<file path="config.mk">
export PLATFORM = ihp-sg13g2
export DESIGN_NAME = uart_transmitter
export DESIGN_NICKNAME = d
export VERILOG_FILES = /design/src/rtl/uart_pkg.sv /design/src/rtl/uart_baud_tick.sv /design/src/rtl/uart_transmitter.sv
export SDC_FILE = /design/constraint.sdc
export NUM_CORES = 1
export LEC_CHECK = 0
export ABC_AREA = 0
export BUFFER_PORTS_ARGS = -buffer_cell sg13g2_buf_2
export CAP_MARGIN = 20
export CORE_ASPECT_RATIO = 1.25
export CORE_MARGIN = 35
export CORE_UTILIZATION = 56
export CTS_CLUSTER_DIAMETER = 150
export DETAILED_ROUTE_END_ITERATION = 8
export PLACE_DENSITY_LB_ADDON = 0.3
export SYNTH_ARGS = -nofsm -noshare
export SYNTH_HDL_FRONTEND = slang
export SYNTH_SLANG_ARGS = --single-unit
export TNS_END_PERCENT = 1
</file>
<file path="constraint.sdc">
create_clock -name clk -period 2 [get_ports clk]
set_input_delay 0.1 -clock clk [delete_from_list [all_inputs] [get_ports clk]]
set_output_delay 0.1 -clock clk [all_outputs]
set_load 0.05 [all_outputs]
</file>
<file path="src/rtl/uart_pkg.sv">
// UART shared definitions: frame levels, data width and FSM state encoding.
// Used by both the transmitter and the receiver.
package uart_pkg;

  localparam int   UART_DATA_W    = 8;
  localparam logic UART_STOP_LVL  = 1'b1;
  localparam logic UART_START_LVL = 1'b0;

  typedef enum logic [2:0] {
    IDLE   = 3'd0,
    START  = 3'd1,
    DATA   = 3'd2,
    PARITY = 3'd3,
    STOP   = 3'd4
  } uart_state_e;

endpackage

</file>
<file path="src/rtl/uart_baud_tick.sv">
// Bit-time generator: tick pulses for one clk every DIV clks after clr.
// The counter restarts on clr so a frame's first bit is never shortened.
module uart_baud_tick #(
  parameter int DIV = 4
) (
  input  logic clk,
  input  logic rst,
  input  logic clr,
  output logic tick
);

  localparam int CW = (DIV > 2) ? $clog2(DIV) : 1;

  logic [CW-1:0] r_cnt;

  assign tick = (r_cnt == CW'(DIV - 1));

  always_ff @(posedge clk or negedge rst) begin
    if (!rst) begin
      r_cnt <= '0;
    end else if (clr || tick) begin
      r_cnt <= '0;
    end else begin
      r_cnt <= r_cnt + CW'(1);
    end
  end

endmodule

</file>
<file path="src/rtl/uart_transmitter.sv">
// UART transmitter: start, 8 data bits LSB-first, optional even parity, stop.
// Define UART_TX_PARITY_EN to insert the parity bit (11-bit frame).
module uart_transmitter
  import uart_pkg::*;
#(
  parameter int CLK_FREQ = 100_000_000,
  parameter int BAUD     = 9_600
) (
  input  logic                   clk,
  input  logic                   rst,
  input  logic [UART_DATA_W-1:0] di,
  input  logic                   start,
  output logic                   tx,
  output logic                   busy,
  output logic                   done
);

  localparam int DIV = CLK_FREQ / BAUD;

  if (DIV < 2) begin : g_div_chk
    $error("uart_transmitter: CLK_FREQ/BAUD must be >= 2");
  end

  uart_state_e            r_state;
  uart_state_e            w_state_nxt;
  logic [UART_DATA_W-1:0] r_shift;
  logic [UART_DATA_W-1:0] w_shift_nxt;
  logic [2:0]             r_idx;
  logic                   w_tick;
  logic                   w_accept;
  logic                   w_tx_nxt;
  logic                   w_busy_nxt;
  logic                   w_done_nxt;
  logic                   r_tx;
  logic                   r_busy;
  logic                   r_done;
`ifdef UART_TX_PARITY_EN
  logic                   r_par;
`endif

  assign w_accept = (r_state == IDLE) && start;

  uart_baud_tick #(
    .DIV (DIV)
  ) u_baud (
    .clk  (clk),
    .rst  (rst),
    .clr  (w_accept),
    .tick (w_tick)
  );

  always_ff @(posedge clk or negedge rst) begin
    if (!rst) begin
      r_state <= IDLE;
    end else begin
      r_state <= w_state_nxt;
    end
  end

  always_comb begin
    w_state_nxt = r_state;
    case (r_state)
      IDLE:  if (start)  w_state_nxt = START;
      START: if (w_tick) w_state_nxt = DATA;
      DATA: begin
        if (w_tick && r_idx == 3'd7) begin
`ifdef UART_TX_PARITY_EN
          w_state_nxt = PARITY;
`else
          w_state_nxt = STOP;
`endif
        end
      end
`ifdef UART_TX_PARITY_EN
      PARITY: if (w_tick) w_state_nxt = STOP;
`endif
      STOP:  if (w_tick) w_state_nxt = IDLE;
      default: w_state_nxt = IDLE;
    endcase
  end

  always_comb begin
    w_shift_nxt = r_shift;
    if (w_accept) begin
      w_shift_nxt = di;
    end else if (r_state == DATA && w_tick) begin
      w_shift_nxt = r_shift >> 1;
    end
  end

  always_ff @(posedge clk or negedge rst) begin
    if (!rst) begin
      r_shift <= '0;
      r_idx   <= '0;
    end else begin
      r_shift <= w_shift_nxt;
      if (w_accept) begin
        r_idx <= '0;
      end else if (r_state == DATA && w_tick) begin
        r_idx <= r_idx + 3'd1;
      end
    end
  end

`ifdef UART_TX_PARITY_EN
  always_ff @(posedge clk or negedge rst) begin
    if (!rst) begin
      r_par <= 1'b0;
    end else if (w_accept) begin
      r_par <= ^di;
    end
  end
`endif

  // Outputs are decoded from the next state so they change on the same edge.
  always_comb begin
    w_busy_nxt = (w_state_nxt != IDLE);
    w_done_nxt = (r_state == STOP) && w_tick;
    case (w_state_nxt)
      START:   w_tx_nxt = UART_START_LVL;
      DATA:    w_tx_nxt = w_shift_nxt[0];
`ifdef UART_TX_PARITY_EN
      PARITY:  w_tx_nxt = r_par;
`endif
      default: w_tx_nxt = UART_STOP_LVL;
    endcase
  end

  always_ff @(posedge clk or negedge rst) begin
    if (!rst) begin
      r_tx   <= UART_STOP_LVL;
      r_busy <= 1'b0;
      r_done <= 1'b0;
    end else begin
      r_tx   <= w_tx_nxt;
      r_busy <= w_busy_nxt;
      r_done <= w_done_nxt;
    end
  end

  assign tx   = r_tx;
  assign busy = r_busy;
  assign done = r_done;

endmodule

</file>
==> results.toml, run 1 <==
[outcome]
status = "completed"

[placement]
dp.final_hpwl_um = 3210
numPortBuffers = 13
place_congestion = 0.498

[route]
dr.pass1.iters = 4
vias_per_cell = 6.16
routed_wl_um = 4150
vias = 1140
ant_nets = 0
drc = 0
wire_per_inst_um = 22.4
first_iter_violations = 47

[clock_tree]
cts_setup_buffers = 0
insertion_delay_ns = 0.21
cts_root_buffer = "buf_4"
clock_sinks = 31
cts_hold_buf = 0
cts_tree = "done"
cts-resized-gates = 0
numCtsBuffers = 9
cts.clk_slew.worst_paths_ns = 0.04
clock_path_buffers = 2
htreeDepth = 3

[global_routing]
grt_overflow_total = 0
antenna_found_initial = 0
grt_use_total_pct = 3.05
grt_pass1_vias = 1084
grt_pass1_wl_um = 6680
grt_max_degree = 9

[hold_path]
hp-class = "input pin to flop"

[logic_synthesis]
yosysWarnings = 1
synth_seq_cells = 31
netlist_instances = 158
netlist_area_um2 = 2740
synth_cell_types = 28
yosysSeqAreaShare_pct = 55.5
syn_nets = 169
syn_avg_cell_area_um2 = 17.3

[finish]
drive_above_1_share_pct = 15.7
area_growth_pct = 10.0
num-nets-final = 197
fin_util_pct = 67.2
n_antenna_cell = 0

[floorplan]
tapCellCount = 0
dieArea_um2 = 19600
start_util_pct = 61.1
ioPinCount = 14
rows = 19
die_h_um = 148
fp.dieW_um = 133
core-area_um2 = 4480

[worst_setup_path]
path_common_cell = "and4_2"
worst-path-buf-inv = 1
cp_top_family = "simple AND/OR/NAND/NOR gates"
cp_slowest_cell = "and4_2"
path_max_fanout = 7
cpPeakStageDelay_ns = 0.24
crit_type = "flop to flop"
path_cells = "and4_2, and4_2, nand3_1, buf_1, o21ai_1, a21o_1"
worst_ep_arrival_time_ns = 1.58
endpoint_kind = "flop"
cp-start-kind = "flop"
worstPathRequired_ns = 2.09

[timing]
relSlewSlack_pct = 89.1
drv_fanout = 0
fin_crit_sh_pct = 74.5
rsz0062_at_grt = "no"
fin_crit_ns = 1.49
finalSetupViolCount = 0
finalSetupTns_ns = 0
slew_violations = 0
tightest_slew_ns = 0.273
clock_skew_ns = 0.00448
maxClockFrequency_mhz = 671
hold_viol = 0

[job]
maxCapViolCount = 0

[power_and_ir_drop]
power_density_nw_per_um2 = 495
p_leak_uw = 0.105
peakVddDrop_v = 0.00476
[synthesized netlist by cell type]
cell type  instances  area share, %
nand2_1           15            4.0
buf_2              1           0.33
a221oi_1           1           0.53
o21ai_1           13            4.3
nor3_1             1           0.33
or4_1              2            1.1
inv_1             16            3.2
a21o_1             6            2.8
xor2_1             8            4.2
and4_2             2            1.2
a21oi_1            7            2.3
nor3_2             1           0.60
or2_1              1           0.33
and4_1             3            1.6
buf_4              1           0.53
nand2b_1           3           0.99
dfrbpq_1          31             55
nand4_1            2           0.80
nand3_1            8            2.7
nor4_1             1           0.40
a22oi_1            1           0.40
nor2b_1            3           0.99
xnor2_1            6            3.2
or3_2              2            1.1
nor4_2             1           0.80
buf_1              2           0.53
nor2_1            19            5.0
nand2_2            1           0.40
[power breakdown]
group,switching [uW],internal [uW],total (uW)
combinational,77.6,75.2,153
sequential,55.8,981,1040
clock,135,165,300
[placed cells by master (no fill, tap or decap), drive strengths merged]
cell type / Yosys / layout
nor3: 2 / 2
a221oi: 1 / 1
buf: 4 / 30
a22oi: 1 / 1
nand3: 8 / 8
o21ai: 13 / 13
nor2b: 3 / 3
nand2: 16 / 16
dfrbpq: 31 / 31
inv: 16 / 17
nand4: 2 / 2
nor2: 19 / 19
xnor2: 6 / 6
and4: 5 / 5
or2: 1 / 1
or3: 2 / 2
a21o: 6 / 6
nand2b: 3 / 3
xor2: 8 / 8
or4: 2 / 2
nor4: 2 / 2
a21oi: 7 / 7
[state kept, by name (all words and copies together) (netlist names)]
signal,count
busy,1
tx,1
r_shift,8
r_idx,3
r_state,3
u_baud.r_cnt,14
done,1
[worst register-to-register path, delay by kind of cell (launching register included)]
family                 cells  stage delay [ns]
AND/OR/NAND/NOR            3             0.71
flip-flops                 1             0.22
AO/OA/AOI/OAI              2             0.23
buffers and inverters      1             0.21
[routing by layer]
layer | share of wire [%] | vias up | wire [um] | global-route usage [%]
Metal1 | - | 609 | - | -
Metal2 | 54 | 512 | 2250 | 7.97
Metal3 | 44 | 19 | 1810 | 4.58
Metal4 | 2.1 | 0 | 89 | 0
Metal5 | 0 | - | 0 | 0
[cell families after synthesis]
logic type / count (synthesis) / share of synthesized area (%)
buf+inv: 20 / 4.57
xor+xnor: 14 / 7.42
flops: 31 / 55.5
compound gates: 28 / 10.3
simple gates: 65 / 22.2
[cell type report]
class                           count  area [um^2]
Multi-Input combinational cell    107         1090
Fill cell                         224         1470
Clock inverter                      1         5.44
Timing Repair Buffer               21          176
Sequential cell                    31         1520
Clock buffer                        9          131
Inverter                           16         87.1
[metrics by stage]
stage	worst slack, ns	hold WS (ns)	cells	instance area [um^2]	total power (uW)
after global placement	0.622	0.266	175	2880	1180
after global routing	0.412	0.0344	185	3010	1550
after CTS	0.519	0.0432	185	3010	1500
after detailed placement	0.527	0.267	175	2880	1200
after floorplan	0.827	0.196	158	2740	1140
final	0.510	0.0491	185	3010	1490
[worst paths after layout]
path,start,to,slack (ns),depth (start not counted)
worst max-delay path,u_baud.r_cnt[0]$_DFF_PN0_,r_shift[2]$_DFFE_PN0P_,0.51,6
worst min-delay path,di[7],r_shift[7]$_DFFE_PN0P_,0.05,3
worst max register to register,u_baud.r_cnt[0]$_DFF_PN0_,r_shift[2]$_DFFE_PN0P_,0.51,6
worst min register to register,r_shift[4]$_DFFE_PN0P_,r_shift[4]$_DFFE_PN0P_,0.31,1
max in group asynchronous,rst,u_baud.r_cnt[5]$_DFF_PN0_,1.37,3
min in group asynchronous,rst,r_shift[7]$_DFFE_PN0P_,0.09,1
(Power assumes the default switching activity.)
==> run 2: changes to the inputs <==
Clock period 2 ns to 1.4 ns, I/O delays scaled along.
==> results.toml, run 2 (synthesis results as in run 1) <==
[worst_setup_path]
crit_type = "flop to flop"
cp-start-kind = "flop"
worstPathRequired_ns = 1.48
worst_ep_arrival_time_ns = 1.39
path_max_fanout = 5
endpoint_kind = "flop"

[clock_tree]
clock_sinks = 31
cts.clk_slew.worst_paths_ns = 0.03
htreeDepth = 3
cts_tree = "done"
cts_root_buffer = "buf_4"
numCtsBuffers = 9
insertion_delay_ns = 0.21
clock_path_buffers = 2

[finish]
n_antenna_cell = 0
largest_reg_flops = 14
drive_above_1_share_pct = 16.6
regMostFlops = "u_baud.r_cnt"
fin_cells = 193
final_common_cell = "dfrbpq_1"
area_growth_pct = 13.4
reg_top3 = "u_baud.r_cnt: 14 flops, r_shift: 8 flops"
final_cell_mix = "dfrbpq_1 (31), nor2_1 (19), inv_1 (17), nand2_1 (15), buf_2 (14)"
num-nets-final = 205
nFillCells = 208

[floorplan]
tapCellCount = 0
dieArea_um2 = 19600
die_h_um = 148
ioPinCount = 14
core-area_um2 = 4480
fp.dieW_um = 133
rows = 19
start_util_pct = 61.1

[hold_path]
hp-class = "input pin to flop"

[power_and_ir_drop]
peakVddDrop_v = 0.00704
clkPwrFrac_pct = 20.1
power.share.switching_pct = 17.6
p_int_uw = 1750
p_leak_uw = 0.104
seq_power_share_pct = 69.5
switching_power_uw = 373
power_uw = 2120
power_density_nw_per_um2 = 684
combPwrFrac_pct = 10.3

[timing]
fin_crit_sh_pct = 93.8
finalSetupTns_ns = 0
clock_skew_ns = 0.00491
whs_ns = 0.0878
rsz0062_at_grt = "no"
tightest_slew_ns = 0.318
fin_crit_ns = 1.31
slew_violations = 0
maxClockFrequency_mhz = 762
hold_viol = 0
finalSetupViolCount = 0
relSlewSlack_pct = 87.3
drv_fanout = 0

[global_routing]
antenna_found_initial = 0
grt_pass1_wl_um = 6960
grt_pass1_vias = 1127
grt_use_total_pct = 3.20
grt_max_degree = 9
grt_overflow_total = 0

[placement]
place_congestion = 0.499
dp.final_hpwl_um = 3290
numPortBuffers = 13
dp.cells = 180

[route]
dr.pass1.iters = 4
vias_per_cell = 5.98
ant_nets = 0
routed_wl_um = 4310
wire_per_inst_um = 22.3
first_iter_violations = 73
vias = 1155
drc = 0

[job]
maxCapViolCount = 0

[outcome]
status = "completed"
run 2: power by group through the flow:
stage | logic (uW) | clock network (uW) | registers, uW
floorplan | 155 | 0 | 1470
global placement | 211 | 0 | 1480
detailed placement | 218 | 0 | 1490
CTS | 221 | 438 | 1480
global route | 245 | 477 | 1490
finish | 219 | 428 | 1480
run 2: final timing paths:
| path | from | endpoint | slack (ns) | depth (start not counted) |
|---|---|---|---|---|
| setup / recovery | u_baud.r_cnt[0]$_DFF_PN0_ | tx$_DFF_PN1_ | 0.09 | 6 |
| hold / removal | start | busy$_DFF_PN0_ | 0.09 | 3 |
| setup reg to reg | u_baud.r_cnt[0]$_DFF_PN0_ | tx$_DFF_PN1_ | 0.09 | 6 |
| hold reg to reg | r_shift[7]$_DFFE_PN0P_ | r_shift[7]$_DFFE_PN0P_ | 0.31 | 2 |
| max in group asynchronous | rst | u_baud.r_cnt[6]$_DFF_PN0_ | 0.90 | 3 |
| min in group asynchronous | rst | r_shift[6]$_DFFE_PN0P_ | 0.11 | 1 |
run 2: stage by stage:
step | setup slack, ns | utilization [%] | area [um^2]
floorplan | 0.227 | - | 2740
global placement | 0.0884 | 65.3 | 2930
detailed placement | 0.0173 | 65.3 | 2930
CTS | 0.00719 | 68.4 | 3060
global route | 0.00967 | 69.3 | 3100
finish | 0.0871 | 69.3 | 3100
run 2: layout make-up:
type,count,area (um^2),area share [%]
clock buffer,9,131,4.21
multi-input combinational,107,1090,35.2
clock inverter,1,5.44,0.175
timing repair buffer,29,269,8.65
inverter,16,87.1,2.81
sequential,31,1520,48.9
run 2: worst max-delay path, cell delays in order (launching register included):
cell and delay, ns:
dfrbpq_1 0.22, and4_2 0.24, and4_2 0.20, buf_1 0.12
a221oi_1 0.09, or4_1 0.23, a22oi_1 0.09
run 2: metal layers:
metal,vias to the layer above,wire length [um],GRT usage (%)
Metal5,-,0,0
Metal4,0,140,0.0458
Metal3,22,1880,5.28
Metal2,509,2280,7.75
Metal1,624,-,-
run 2: timing repair:
item                                    in CTS  in global routing
setup buffers                                0                  2
resized for setup                            0                  1
endpoints found under the hold margin        0                  1
endpoints found under the setup margin       0                 10
hold buffers                                 0                  1
==> run 3: changes to the inputs <==
Settings changed: ABC_AREA 0 to 1, CORE_ASPECT_RATIO 1.25 to default.
==> results.toml, run 3 <==
[floorplan]
tapCellCount = 0
start_util_pct = 58.7
die_h_um = 137
core-area_um2 = 4320
dieArea_um2 = 18900
ioPinCount = 14
rows = 17
fp.dieW_um = 137

[timing]
whs_ns = 0.0241
fin_crit_sh_pct = 94.0
fin_crit_ns = 1.32
drv_fanout = 0
setup_ws_ns = 0.0841
tightest_slew_ns = 0.254
clock_skew_ns = 0.00482
finalSetupViolCount = 0
relSlewSlack_pct = 89.9
slew_violations = 0
maxClockFrequency_mhz = 760
hold_viol = 0

[placement]
pre_cts_ws_ns = 0.0145
numPortBuffers = 13
dp.cells = 180
dp.final_hpwl_um = 3190
place_congestion = 0.493

[route]
dr.pass1.iters = 4
routed_wl_um = 4060
vias_per_cell = 5.71
dr_wl_metal3_um = 1710
drc = 0
wl_metal2_um = 2240
vias = 1120
wire_per_inst_um = 20.7
first_iter_violations = 25
ant_nets = 0
metal4_length_um = 119

[power_and_ir_drop]
power_density_nw_per_um2 = 712
peakVddDrop_v = 0.00516
p_leak_uw = 0.106

[clock_tree]
cts_hold_buf = 0
clock_sinks = 31
cts_tree = "done"
htreeDepth = 3
insertion_delay_ns = 0.23
cts.clk_slew.worst_paths_ns = 0.05
cts_root_buffer = "buf_2"
clock_path_buffers = 2
numCtsBuffers = 9

[worst_setup_path]
r2r_cells = 9
path_cells = "nand2_2, nor3_2, nand3_1, nor3_2, nand3_1, nor3_2, nand2_2, nand2_2, nor2b_2"
worstPathRequired_ns = 1.52
cp_slowest_cell = "dfrbpq_2"
reg2reg_slack_ns = 0.08
worst_ep_arrival_time_ns = 1.43
crit_type = "flop to flop"
worstReg2RegEnd = "u_baud.r_cnt[13]$_DFF_PN0_"
path_max_fanout = 4
cp-start-kind = "flop"
cpPeakStageDelay_ns = 0.20
endpoint_kind = "flop"
reg2reg_from = "u_baud.r_cnt[0]$_DFF_PN0_"

[logic_synthesis]
synth_cell_types = 17
syn_avg_cell_area_um2 = 16.0
syn_nets = 170
synth_comb_area_leader = "simple AND/OR/NAND/NOR gates"
synth_top_area_cell = "dfrbpq_1"
netlist_instances = 159
synth_compound_area_share_pct = 5.51
yosysSeqAreaShare_pct = 59.9
synth_seq_cells = 31
yosysWarnings = 1
netlist_area_um2 = 2540
netlist_top_cells_area = "dfrbpq_1 (60%), nand2_1 (6.6%), nor2_1 (6.3%)"
synth_mux_area_share_pct = 0
yosysMostFrequentCell = "dfrbpq_1"
ys.flop_type = "dfrbpq_1"
yosys.area_share.simple_pct = 28.3
yosysTopAreaCellShare_pct = 59.9
synth_xor_area_share_pct = 0
synth_common_cells = "dfrbpq_1 (31), inv_1 (27), nand2_1 (23), nor2_1 (22), nor3_1 (14)"

[global_routing]
grt_pass1_vias = 1105
grt_max_degree = 9
grt_use_total_pct = 3.01
grt_pass1_wl_um = 6390
grt_overflow_total = 0
antenna_found_initial = 0

[outcome]
status = "completed"

[finish]
n_antenna_cell = 0
regMostFlops = "u_baud.r_cnt"
reg_top3 = "u_baud.r_cnt: 14 flops, r_shift: 8 flops"
fin_cells = 196
final_cell_mix = "dfrbpq_1 (30), inv_1 (28), nand2_1 (23), nor2_1 (22), buf_2 (22)"
nFillCells = 215
num-nets-final = 208
area_growth_pct = 12.4
largest_reg_flops = 14
drive_above_1_share_pct = 16.3
fin_util_pct = 66.1
final_common_cell = "dfrbpq_1"

[hold_path]
hold_end = "r_shift[1]$_DFFE_PN0P_"
hp-class = "input pin to flop"
holdPathStages = 3
min_from = "di[1]"

[job]
maxCapViolCount = 0
==> run 3: logic make-up after synthesis <==
| family | after synthesis |
|---|---|
| AO/OA/AOI/OAI | 15 |
| buffers and inverters | 29 |
| AND/OR/NAND/NOR | 84 |
| flip-flops | 31 |
==> run 3: repair_timing <==
item,CTS,global route
endpoints found under the setup margin,2,11
pin swaps,1,4
gates resized for setup,0,1
setup buffers,1,5
==> run 3: how the worst max path moves through the flow <==
stage | startpoint | to | slack [ns] | cells after the start
global placement | u_baud.r_cnt[0]$_DFF_PN0_ | u_baud.r_cnt[13]$_DFF_PN0_ | 0.12 | 9
global route | u_baud.r_cnt[0]$_DFF_PN0_ | u_baud.r_cnt[13]$_DFF_PN0_ | -0.02 | 9
CTS | u_baud.r_cnt[0]$_DFF_PN0_ | u_baud.r_cnt[13]$_DFF_PN0_ | 0.03 | 9
detailed placement | u_baud.r_cnt[0]$_DFF_PN0_ | u_baud.r_cnt[13]$_DFF_PN0_ | 0.01 | 9
floorplan | u_baud.r_cnt[0]$_DFF_PN0_ | u_baud.r_cnt[13]$_DFF_PN0_ | 0.14 | 9
finish | u_baud.r_cnt[0]$_DFF_PN0_ | u_baud.r_cnt[13]$_DFF_PN0_ | 0.08 | 9
==> run 3: area by class of cell <==
cell class | instances | area, um^2 | share of cell area, %
clock buffers | 9 | 81.6 | 2.86
clock inverters | 1 | 5.44 | 0.191
inverters | 27 | 147 | 5.15
multi-input cells | 99 | 856 | 30.0
flip-flops and latches | 31 | 1520 | 53.3
repair buffers | 29 | 241 | 8.46
==> run 3: layer usage <==
layer	vias to the layer above	track usage (%)	part of all wire (%)
Metal2	491	7.62	55
Metal4	0	0	2.9
Metal3	24	4.73	42
Metal5	-	0	0
Metal1	605	-	-
==> run 3: metrics by stage <==
step	TNS [ns]	cell area, um^2	total power (uW)
after detailed placement	0	2710	1730
after global routing	-0.0377	2850	2110
after global placement	0	2710	1710
after floorplan	0	2540	1650
after CTS	0	2810	2030
final	0	2850	2030
==> run 3: worst max-delay path, delay by kind of cell (launching register included) <==
family | cells | cell delay [ns]
DFF | 1 | 0.20
and+or+nand+nor | 9 | 1.00
==> run 3: power by group <==
part	internal [uW]	switching, uW
logic	97.1	129
clock network	128	186
registers	1430	63.6
